`src/rtl/fpu_issue.sv`:
```
`timescale 1ns/1ps
// Issue/writeback sequencer between the execute stage and the FPU: queues FP
// requests, pulses fpu_en once per op, holds operands until fpu_ready, returns tagged results.
module fpu_issue #(
  parameter int TAG_W   = 5,
  parameter int DEPTH   = 2,
  parameter int TIMEOUT = 15
) (
  input  logic             clk,
  input  logic             rst,
  input  logic             req_valid,
  output logic             req_ready,
  input  logic [4:0]       req_ctl,
  input  logic [31:0]      req_x1,
  input  logic [31:0]      req_x2,
  input  logic [TAG_W-1:0] req_tag,
  output logic [4:0]       fpu_ctl,
  output logic [31:0]      fpu_x1,
  output logic [31:0]      fpu_x2,
  output logic             fpu_en,
  input  logic             fpu_ready,
  input  logic [31:0]      fpu_y,
  output logic             res_valid,
  input  logic             res_ready,
  output logic [31:0]      res_data,
  output logic [TAG_W-1:0] res_tag,
  output logic             res_int,
  output logic             res_err,
  output logic             busy
);

  localparam int AW = $clog2(DEPTH);
  localparam int CW = (TIMEOUT > 0) ? $clog2(TIMEOUT + 1) : 1;

  typedef enum logic [1:0] {IDLE, ISSUE, WAIT, DONE} state_t;

  logic [4:0]       ctlMem_q [DEPTH];
  logic [31:0]      x1Mem_q  [DEPTH];
  logic [31:0]      x2Mem_q  [DEPTH];
  logic [TAG_W-1:0] tagMem_q [DEPTH];
  logic [AW:0]      wrPtr_q, wrPtr_d;
  logic [AW:0]      rdPtr_q, rdPtr_d;

  state_t           state_q;
  logic [CW-1:0]    timeoutCnt_q;
  logic             illegal_q;
  logic [4:0]       fpuCtl_q;
  logic [31:0]      fpuX1_q, fpuX2_q;
  logic             fpuEn_q;
  logic             resValid_q;
  logic [31:0]      resData_q;
  logic [TAG_W-1:0] resTag_q;
  logic             resInt_q;
  logic             resErr_q;

  logic fifoEmpty, fifoFull, push, pop;
  logic [4:0] headCtl;

  function automatic logic isIntOp(input logic [4:0] ctl);
    case (ctl)
      5'd6, 5'd9, 5'd10, 5'd13, 5'd16, 5'd17, 5'd18: isIntOp = 1'b1;
      default:                                       isIntOp = 1'b0;
    endcase
  endfunction

  assign fifoEmpty = (wrPtr_q == rdPtr_q);
  assign fifoFull  = (wrPtr_q[AW] != rdPtr_q[AW]) && (wrPtr_q[AW-1:0] == rdPtr_q[AW-1:0]);
  assign push      = req_valid && !fifoFull;
  assign pop       = (state_q == IDLE) && !fifoEmpty;
  assign headCtl   = ctlMem_q[rdPtr_q[AW-1:0]];

  always_comb begin
    wrPtr_d = wrPtr_q;
    rdPtr_d = rdPtr_q;
    if (push) wrPtr_d = wrPtr_q + (AW+1)'(1);
    if (pop)  rdPtr_d = rdPtr_q + (AW+1)'(1);
  end

  always_ff @(posedge clk) begin
    if (rst) begin
      wrPtr_q <= '0;
      rdPtr_q <= '0;
    end else begin
      wrPtr_q <= wrPtr_d;
      rdPtr_q <= rdPtr_d;
      if (push) begin
        ctlMem_q[wrPtr_q[AW-1:0]] <= req_ctl;
        x1Mem_q[wrPtr_q[AW-1:0]]  <= req_x1;
        x2Mem_q[wrPtr_q[AW-1:0]]  <= req_x2;
        tagMem_q[wrPtr_q[AW-1:0]] <= req_tag;
      end
    end
  end

  // Illegal opcodes spend one cycle in ISSUE with fpu_en held low so their
  // error result appears two edges after acceptance, without touching the FPU.
  always_ff @(posedge clk) begin
    if (rst) begin
      state_q      <= IDLE;
      timeoutCnt_q <= '0;
      illegal_q    <= 1'b0;
      fpuCtl_q     <= '0;
      fpuX1_q      <= '0;
      fpuX2_q      <= '0;
      fpuEn_q      <= 1'b0;
      resValid_q   <= 1'b0;
      resData_q    <= '0;
      resTag_q     <= '0;
      resInt_q     <= 1'b0;
      resErr_q     <= 1'b0;
    end else begin
      case (state_q)
        IDLE: begin
          if (pop) begin
            fpuCtl_q <= headCtl;
            fpuX1_q  <= x1Mem_q[rdPtr_q[AW-1:0]];
            fpuX2_q  <= x2Mem_q[rdPtr_q[AW-1:0]];
            resTag_q <= tagMem_q[rdPtr_q[AW-1:0]];
            resInt_q <= isIntOp(headCtl);
            if (headCtl <= 5'd20) begin
              fpuEn_q   <= 1'b1;
              illegal_q <= 1'b0;
            end else begin
              resData_q <= '0;
              resErr_q  <= 1'b1;
              illegal_q <= 1'b1;
            end
            state_q <= ISSUE;
          end
        end
        ISSUE: begin
          fpuEn_q      <= 1'b0;
          timeoutCnt_q <= '0;
          if (illegal_q) begin
            resValid_q <= 1'b1;
            state_q    <= DONE;
          end else begin
            state_q <= WAIT;
          end
        end
        WAIT: begin
          if (fpu_ready) begin
            resData_q  <= fpu_y;
            resErr_q   <= 1'b0;
            resValid_q <= 1'b1;
            state_q    <= DONE;
          end else if (timeoutCnt_q == CW'(TIMEOUT)) begin
            resData_q  <= '0;
            resErr_q   <= 1'b1;
            resValid_q <= 1'b1;
            state_q    <= DONE;
          end else begin
            timeoutCnt_q <= timeoutCnt_q + CW'(1);
          end
        end
        DONE: begin
          if (res_ready) begin
            resValid_q <= 1'b0;
            state_q    <= IDLE;
          end
        end
        default: state_q <= IDLE;
      endcase
    end
  end

  assign req_ready = !fifoFull;
  assign fpu_ctl   = fpuCtl_q;
  assign fpu_x1    = fpuX1_q;
  assign fpu_x2    = fpuX2_q;
  assign fpu_en    = fpuEn_q;
  assign res_valid = resValid_q;
  assign res_data  = resData_q;
  assign res_tag   = resTag_q;
  assign res_int   = resInt_q;
  assign res_err   = resErr_q;
  assign busy      = !fifoEmpty || (state_q != IDLE);

endmodule
```
`config.mk`:
```
export PLATFORM = asap7
export DESIGN_NAME = fpu_issue
export DESIGN_NICKNAME = d
export VERILOG_FILES = /design/src/rtl/fpu_issue.sv
export SDC_FILE = /design/constraint.sdc
export NUM_CORES = 1
export LEC_CHECK = 0
export ABC_AREA = 1
export ABC_CLOCK_PERIOD_IN_PS = 550
export BUFFER_PORTS_ARGS = -buffer_cell BUFx2_ASAP7_75t_R
export CAP_MARGIN = 15
export CORE_ASPECT_RATIO = 0.6
export CORE_MARGIN = 1.5
export CORE_UTILIZATION = 28
export CORNER = WC
export DETAILED_ROUTE_END_ITERATION = 8
export GPL_TIMING_DRIVEN = 0
export SKIP_CTS_REPAIR_TIMING = 1
export SLEW_MARGIN = 5
export SYNTH_ARGS = -nofsm -noshare
export SYNTH_HDL_FRONTEND = slang
export SYNTH_SLANG_ARGS = --single-unit
```
`constraint.sdc`:
```
# times in ps, capacitances in fF
create_clock -name clk -period 550 [get_ports clk]
set_clock_uncertainty 15 [all_clocks]
set_input_delay 110 -clock clk [delete_from_list [all_inputs] [get_ports clk]]
set_output_delay 110 -clock clk [all_outputs]
set_load 3 [all_outputs]
```
==> flow_metrics.tcl, run 1 <==
set metrics [dict create \
    status "completed" \
    grt_pass1_vias 11300 \
    start_kind "flip-flop" \
    layout.cells.non_filler 1837 \
    io_pins 223 \
    power_density_mw_per_mm2 11600 \
    synthAdderAreaFrac 0 \
    drt-wirelength-per-cell_um 2.48 \
    switchingPower_w 0.000990 \
    syn_area_sq_um 178 \
    layout-drive-gt1-share 0.224 \
    synth_seq_cells 270 \
    final-max-slew-violation-count 0 \
    synth_area_leaders "DFFHQNx1 44%, NAND2x1 13%, OAI21x1 12%, INVx1 8.4%, AOI21x1 7.8%" \
    drc 0 \
    initial_utilization 0.286 \
    seq_power_share 0.371 \
    finalSetupViolCount 0 \
    comb_power_share 0.488 \
    crit_path_end_kind "output port" \
    yosys_warnings 1 \
    syn_avg_cell_area_sq_um 0.127 \
    postSynth.asyncResetShare 0 \
    critPathCapture "busy" \
    rrSetupSlack_ps 42 \
    ir_worst_vdd_v 0.00365 \
    path_max_fanout 5 \
    ys_seq_area_frac 0.441 \
    drt-pass1-iter-count 3 \
    synthXorXnorAreaFrac 0.00376 \
    vias_per_cell 6.48 \
    nFillCells 2908 \
    crit-reg2reg-launch "wrPtr_q[1]" \
    gp_congestion 0.545 \
    worst-slew-pin-transition_ps 144 \
    h-tree-depth 1 \
    rsz0062_at_grt "false" \
    fin_crit_sh 0.957 \
    synth_comb_area_leader "compound AO/OA/AOI/OAI gates" \
    sw_frac_of_total 0.414 \
    synth_nets 1519 \
    wirelength_um 4560 \
    drt_iter0_drc 148 \
    die-area_sq_um 803 \
    areaGrowthSynthToFinish_pct 15.7 \
    intPower_w 0.00140 \
    startpoint "rdPtr_q[0]" \
    clkTransAtPathRegs_ps 24 \
    layout_min_cycle_time_ps 526 \
    arrival_ps 401 \
    cts_root_buffer "BUFx8" \
    min_path_type "input port to flip-flop" \
    die-width_um 35.6 \
    grt_start_max_net_pins 23 \
    place_hpwl_um 3440 \
    drtAntennaViolNets 0 \
    clk-insertion-delay-late_ps 123 \
    row_count 71 \
    die_y_um 22.6 \
    grt_usage 0.0673 \
    max-cap-violations 0 \
    numPlacedInstances 1807 \
    grt-ovfl-total 0 \
    synthesis.instances 1408 \
    yosysTopAreaCell "DFFHQNx1" \
    cts.path.max_buffers 3 \
    core_area_sq_um 624 \
    cts.sinks 270 \
    cts_tree "built" \
    grt_pass1_wl_um 6650 \
    power.leakage_nw 2390 \
    via_count 11908 \
    worstRegToRegCells 8 \
    timing.hold.ws_ps 6.42 \
    numPortBuffers 221 \
    cp.required_ps 425 \
    numCtsBuffers 17 \
    finalHoldViolations 0 \
    fmax_mhz 1900 \
    diodes 0 \
    synth.distinct_cells 29 \
    synth_ff_type "DFFHQNx1" \
    synth_top_area_share 0.441 \
    worstReg2RegEnd "fpu_x1[16]" \
    nNetsFinal 1762 \
    synth-simple-area-share 0.153 \
    synth-compound-area-share 0.273 \
    tns_ps 0 \
    path_class "flip-flop to output port" \
    relSlewSlack 0.551 \
    pwr-share-clk 0.142 \
]
routing by layer:
metal	track usage	wire (um)	up-vias
M1	-	-	4773
M2	0.166	2030	6412
M3	0.122	1930	538
M4	0.0243	385	185
M5	0.0174	216	0
M6	0	0	0
M7	0	0	-
cell type report:
type | count | area, sq um | share of cell area
Multi-Input combinational cell | 711 | 76.8 | 0.372
Tap cell | 178 | 5.19 | 0.0251
Timing Repair Buffer | 224 | 16.3 | 0.0791
Clock inverter | 2 | 0.452 | 0.00219
Clock buffer | 25 | 5.99 | 0.0290
Buffer | 81 | 7.76 | 0.0376
Inverter | 346 | 15.2 | 0.0736
Sequential cell | 270 | 78.7 | 0.381
per-stage QoR:
step	cell area, sq um	util	total power [W]	worst slack, ps
2_1_floorplan	178	-	0.00185	114
3_3_place_gp	200	0.320	0.00207	29.5
3_5_place_dp	200	0.320	0.00208	27.0
4_1_cts	206	0.330	0.00241	5.15
5_1_grt	206	0.331	0.00250	3.90
6_report	206	0.331	0.00239	23.8
synthesized netlist by cell type, types with 2 or more instances:
library cell and instances:
DFFHQNx1 270, AOI21x1 119, NAND2x2 14, AOI22x1 70
NOR2x2 2, INVx2 2, AND3x1 5, BUFx12f 3
AO21x1 19, OR3x1 2, NOR2x1 12, OA21x2 12
AND2x2 3, OAI21x1 186, BUFx6f 8, BUFx2 38
BUFx3 24, NAND2x1 259, INVx1 343, BUFx4f 8
critical path, cell delays in order (launching register included):
cell and delay [ps]:
DFFHQNx2 119, XOR2x1 55, NOR2x1 38, NAND2x1 24, BUFx2 42
state kept, by name, indices dropped and copies added, names as in the netlist, 5 cells and up, named ones only:
| register | flops |
|---|---|
| ctlMem_q | 10 |
| fpu_ctl | 5 |
| fpu_x1 | 32 |
| fpu_x2 | 32 |
| res_data | 32 |
| res_tag | 5 |
| tagMem_q | 10 |
| x1Mem_q | 64 |
| x2Mem_q | 64 |
cells by family (layout without fill, tap and decap cells):
family          after synthesis  after routing
xor+xnor                      4              4
simple gates                300            300
compound gates              407            407
flops                       270            270
buf+inv                     427            678
power groups by stage:
stage               logic (W)  clock network [W]  registers (W)
finish                0.00117           0.000339       0.000886
global route          0.00124           0.000360       0.000895
CTS                   0.00118           0.000344       0.000888
detailed placement    0.00118                  0       0.000906
global placement      0.00117                  0       0.000904
floorplan            0.000951                  0       0.000899
worst min-delay path by stage:
| stage | start | to | slack (ps) | depth (start not counted) |
|---|---|---|---|---|
| finish | req_x2[20] | x2Mem_q[1][20] | 6 | 3 |
| global route | req_ctl[3] | ctlMem_q[1][3] | 0.6 | 3 |
| CTS | req_x2[23] | x2Mem_q[1][23] | 3 | 3 |
| detailed placement | res_valid | res_valid | 65 | 1 |
| global placement | res_err | res_err | 63 | 1 |
| floorplan | res_err | res_err | 60 | 1 |
cell usage in the layout (no fill, tap or decap), types with 2 or more instances in the layout:
cell type	Yosys	final
DFFHQNx1	270	269
NAND2x1	259	259
NOR2x2	2	2
BUFx6f	8	8
BUFx12f	3	3
BUFx8	0	3
AND2x2	3	3
AOI21x1	119	119
BUFx4f	8	14
INVx2	2	2
NOR2x1	12	12
BUFx16f	0	14
OR3x1	2	2
NAND2x2	14	14
OAI21x1	186	186
BUFx2	38	263
AO21x1	19	19
OA21x2	12	12
AND3x1	5	5
BUFx3	24	24
AOI22x1	70	70
INVx1	343	343
(Power assumes the default switching activity.)
==> run 2: changes to the inputs <==
--- a/config.mk
+++ b/config.mk
@@ -15,6 +15,7 @@
 export CORNER = WC
 export DETAILED_ROUTE_END_ITERATION = 8
 export GPL_TIMING_DRIVEN = 0
+export RECOVER_POWER = 25
 export SKIP_CTS_REPAIR_TIMING = 1
 export SLEW_MARGIN = 5
 export SYNTH_ARGS = -nofsm -noshare
==> run 2 against run 1 <==
Net effect:
- total power about the same
- setup slack did not move
- combinational power barely moved
- global-route usage is the same
- critical path depth is the same
- sequential power barely moved
- clock-buffer cell count did not move
- wire length stayed put
- non-clock buffer count is the same
- first-iteration DRC count is the same
- hold slack is the same
- design area about the same
==> flow_metrics.tcl, run 2 (synthesized netlist as in run 1, its figures left out) <==
set metrics [dict create \
    layout_common_cells "344 x INVx1, 269 x DFFHQNx1, 264 x BUFx2, 259 x NAND2x1, 186 x OAI21x1" \
    tns_ps 0 \
    multi_input_area_sq_um 76.8 \
    final_common_cell "INVx1" \
    diodes 0 \
    worstRegToRegCells 8 \
    status "completed" \
    areaGrowthSynthToFinish_pct 15.7 \
    m2_length_um 2030 \
    final_area_sq_um 206 \
    layout.cells.non_filler 1837 \
    numPlacedInstances 1807 \
    hp-start "req_x2[20]" \
    cp.required_ps 425 \
    hold_path_depth 3 \
    wl_m4_um 385 \
    min_to "x2Mem_q[1][20]" \
    die-area_sq_um 803 \
    gp_congestion 0.545 \
    worst-slew-pin-transition_ps 144 \
    nNetsFinal 1762 \
    slowest_stage "DFFHQNx2" \
    nFillCells 2908 \
    max-cap-violations 0 \
    grt_pass1_vias 11300 \
    fmax_mhz 1900 \
    cts_root_buffer "BUFx8" \
    path_max_fanout 5 \
    drt-pass1-iter-count 3 \
    die_y_um 22.6 \
    final-max-slew-violation-count 0 \
    io_pins 223 \
    crit_path_end_kind "output port" \
    fin_crit_sh 0.957 \
    grt_start_max_net_pins 23 \
    slowest_delay_ps 119 \
    initial_utilization 0.286 \
    seq_area_sq_um 78.7 \
    cts_tree "built" \
    arrival_ps 401 \
    min_path_type "input port to flip-flop" \
    finalSetupViolCount 0 \
    vias_per_cell 6.48 \
    grt_pass1_wl_um 6650 \
    ir_worst_vdd_v 0.00365 \
    drtAntennaViolNets 0 \
    via_count 11909 \
    post_dp_cell_area_sq_um 200 \
    core_area_sq_um 624 \
    numPortBuffers 221 \
    relSlewSlack 0.551 \
    h-tree-depth 1 \
    power_w 0.00239 \
    cts.sinks 270 \
    clkTransAtPathRegs_ps 24 \
    rrSetupSlack_ps 42 \
    drc 0 \
    crit_path_cell_trace "XOR2x1, NOR2x1, NAND2x1, BUFx2" \
    power_density_mw_per_mm2 11600 \
    worstReg2RegEnd "fpu_x1[16]" \
    rsz0062_at_grt "false" \
    layout_min_cycle_time_ps 526 \
    power.leakage_nw 2390 \
    crit-reg2reg-launch "wrPtr_q[1]" \
    clk-insertion-delay-late_ps 123 \
    numCtsBuffers 17 \
    drt_iter0_drc 148 \
    wirelength_um 4560 \
    row_count 71 \
    grt-ovfl-total 0 \
    finalHoldViolations 0 \
    finish.utilization 0.331 \
    cts.path.max_buffers 3 \
    layout-drive-gt1-share 0.223 \
    grt_usage 0.0673 \
    wl_m3_um 1930 \
    die-width_um 35.6 \
    drt-wirelength-per-cell_um 2.48 \
    place_hpwl_um 3440 \
    start_kind "flip-flop" \
    path_class "flip-flop to output port" \
]
## run 2: cell types whose count changed in the layout (fill, tap and decap cells not counted)
cell,delta
INVx1,+1
INVx2,-1
BUFx3,-1
BUFx2,+1
## run 2: worst max-delay path: cells and delay by family, from the launching register on
family / cells / cell delay (ps)
buffers and inverters: 1 / 42
and+or+nand+nor: 2 / 63
xor gates and xnor gates: 1 / 55
DFF: 1 / 119
## run 2: stage by stage
stage | worst slack (ps) | hold slack (ps)
after floorplan | 114 | 60.4
after global placement | 29.5 | 62.9
after detailed placement | 27.0 | 64.6
after CTS | 5.15 | 2.70
after global routing | 3.90 | 0.616
final | 23.8 | 6.42
## run 2: worst max path at each step
stage / startpoint / endpoint / slack [ps] / depth (start not counted)
finish: rdPtr_q[0] / busy / 24 / 4
global route: rdPtr_q[0] / busy / 4 / 4
CTS: rdPtr_q[0] / busy / 5 / 4
detailed placement: rdPtr_q[0] / res_tag[4] / 27 / 8
global placement: rdPtr_q[0] / rdPtr_q[1] / 30 / 8
floorplan: rdPtr_q[0] / x2Mem_q[1][21] / 114 / 9
## run 2: cell type report
| cell class | count | share of cell area |
|---|---|---|
| Inverter | 346 | 0.0735 |
| Buffer | 81 | 0.0375 |
| Timing Repair Buffer | 224 | 0.0791 |
| Sequential cell | 270 | 0.382 |
| Clock buffer | 25 | 0.0290 |
| Multi-Input combinational cell | 711 | 0.372 |
| Clock inverter | 2 | 0.00219 |
| Tap cell | 178 | 0.0251 |
## run 2: routing by layer
metal | global-route usage | part of all wire | vias to the layer above
M7 | 0 | 0 | -
M6 | 0 | 0 | 0
M5 | 0.0174 | 0.047 | 0
M4 | 0.0243 | 0.084 | 185
M3 | 0.122 | 0.42 | 538
M2 | 0.166 | 0.45 | 6413
M1 | - | - | 4773
## run 2: report_power, final
part	internal, W	total [W]	switching [W]	leakage [nW]
combinational	0.000395	0.00117	0.000769	1490
clock	0.000176	0.000339	0.000163	130
sequential	0.000827	0.000886	0.0000585	764
==> run 3: changes to the inputs <==
--- a/config.mk
+++ b/config.mk
@@ -11,10 +11,10 @@
 export CAP_MARGIN = 15
 export CORE_ASPECT_RATIO = 0.6
 export CORE_MARGIN = 1.5
-export CORE_UTILIZATION = 28
+export CORE_UTILIZATION = 57
 export CORNER = WC
 export DETAILED_ROUTE_END_ITERATION = 8
-export GPL_TIMING_DRIVEN = 0
+export PLACE_DENSITY = 0.81
 export RECOVER_POWER = 25
 export SKIP_CTS_REPAIR_TIMING = 1
 export SLEW_MARGIN = 5
==> run 3 against run 2 <==
Net effect:
- sequential share of layout area is 1.2 points higher
- largest cell class unchanged
- combinational power is 5% lower
- design area is 3.1% lower
- critical endpoint unchanged
- first-iteration DRC count increased by 47%
- via count fell by 4.8%
- setup slack improved by 2.1 ps
- largest power group unchanged
- cell count decreased by 6.6%
==> flow_metrics.tcl, run 3 (synthesized netlist as in run 1, its figures left out) <==
set metrics [dict create \
    status "completed" \
    core_area_sq_um 308 \
    cp.required_ps 425 \
    diodes 0 \
    worstRegToRegCells 8 \
    slowest_stage "DFFHQNx1" \
    numPortBuffers 222 \
    m2_length_um 1310 \
    final_common_cell "INVx1" \
    drt-wirelength-per-cell_um 1.93 \
    fmax_mhz 1910 \
    grt_pass1_vias 10854 \
    layout-drive-gt1-share 0.201 \
    wl_m3_um 1540 \
    intPower_w 0.00137 \
    clkTransAtPathRegs_ps 26 \
    areaGrowthSynthToFinish_pct 12.1 \
    worstReg2RegEnd "res_data[19]" \
    path_class "flip-flop to output port" \
    die-area_sq_um 432 \
    nNetsFinal 1719 \
    wirelength_um 3310 \
    drt_iter0_drc 217 \
    crit_path_cell_trace "XOR2x2, NOR2x1, NAND2x1, BUFx2" \
    comb_power_share 0.479 \
    via_count 11337 \
    initial_utilization 0.580 \
    die-width_um 25.8 \
    numPlacedInstances 1687 \
    layout_min_cycle_time_ps 524 \
    grt-ovfl-total 0 \
    h-tree-depth 1 \
    path_max_fanout 3 \
    arrival_ps 399 \
    sw_frac_of_total 0.408 \
    fin_crit_sh 0.953 \
    rsz0062_at_grt "false" \
    drt-pass1-iter-count 4 \
    layout_common_cells "344 x INVx1, 270 x DFFHQNx1, 259 x NAND2x1, 237 x BUFx2, 186 x OAI21x1" \
    slowest_delay_ps 94 \
    start_kind "flip-flop" \
    grt_usage 0.0927 \
    tns_ps 0 \
    die_y_um 16.7 \
    switchingPower_w 0.000942 \
    min_path_type "input port to flip-flop" \
    clk-insertion-delay-late_ps 117 \
    row_count 50 \
    wl_m4_um 289 \
    cts.path.max_buffers 3 \
    numCtsBuffers 15 \
    drtAntennaViolNets 0 \
    critPathTopFamily "flip-flops" \
    io_pins 223 \
    layout.cells.non_filler 1715 \
    gp_congestion 0.543 \
    drc 0 \
    cts_tree "built" \
    power_w 0.00231 \
    relSlewSlack 0.153 \
    finalHoldViolations 0 \
    max-cap-violations 0 \
    rrSetupSlack_ps 38 \
    cts_root_buffer "BUFx8" \
    worst-slew-pin-transition_ps 271 \
    power.leakage_nw 2310 \
    critPathCapture "busy" \
    cts.sinks 270 \
    vias_per_cell 6.61 \
    pwr-share-clk 0.136 \
    crit_path_end_kind "output port" \
    hp-start "req_x2[7]" \
    grt_pass1_wl_um 5380 \
    finalSetupViolCount 0 \
    worst-path-buf-inv 1 \
    place_hpwl_um 2470 \
    ir_worst_vdd_v 0.00432 \
    power_density_mw_per_mm2 11600 \
    startpoint "rdPtr_q[1]" \
    seq_power_share 0.385 \
    worst-path-stages 4 \
    grt_start_max_net_pins 54 \
    final-max-slew-violation-count 0 \
]
-- run 3: changes by cell type in the layout (fill, tap and decap cells not counted) --
cell	before	now
DFFHQNx2	1	0
INVx3	1	2
BUFx2	264	237
BUFx6f	8	13
BUFx4f	14	4
BUFx5	0	5
BUFx10	1	3
DFFHQNx1	269	270
INVx5	1	0
BUFx16f	14	12
BUFx3	23	9
BUFx12f	3	0
-- run 3: worst min-delay path by stage --
stage	to	slack (ps)	cells past startpoint
after global placement	res_err	63	1
final	x2Mem_q[0][7]	12	3
after CTS	x2Mem_q[0][16]	9	3
after floorplan	res_err	60	1
after detailed placement	fpu_en	64	1
after global routing	x2Mem_q[0][7]	7	3
-- run 3: area by class of cell --
class	count	area [sq um]
clock buffers	22	5.45
clock inverters	2	0.423
fillers	1636	108
inverters	346	15.2
multi-input cells	711	76.8
flip-flops and latches	270	78.7
well taps	100	2.92
repair buffers	264	20.5
-- run 3: per-stage QoR --
| step | setup slack, ps | util | hold WS (ps) | cell area (sq um) |
|---|---|---|---|---|
| after floorplan | 114 | - | 60.4 | 178 |
| after global placement | 50.9 | 0.630 | 63.1 | 194 |
| after detailed placement | 41.1 | 0.630 | 64.2 | 194 |
| after CTS | 11.5 | 0.649 | 8.60 | 200 |
| after global routing | 3.37 | 0.650 | 6.63 | 200 |
| final | 25.8 | 0.650 | 12.1 | 200 |
-- run 3: routing by layer --
metal  up-vias  global-route usage  share of wire
M5           0              0.0259          0.051
M7           -                   0              0
M6           0                   0              0
M3         503               0.181           0.47
M2        5966               0.217           0.39
M4         182              0.0270          0.087
M1        4686                   -              -
-- run 3: power by group through the flow --
stage,registers [W],logic (W),clock network [W]
floorplan,0.000899,0.000951,0
global placement,0.000908,0.00109,0
detailed placement,0.000911,0.00111,0
CTS,0.000893,0.00111,0.000317
global route,0.000900,0.00117,0.000330
finish,0.000890,0.00111,0.000314
-- run 3: worst register-to-register path, stage delays in order, from the launching register on --
cell	delay, ps
DFFHQNx1	136
INVx3	41
NAND2x1	22
NAND2x1	41
AOI21x1	47
AOI21x1	36
BUFx3	78
OAI21x1	43
AOI21x1	21
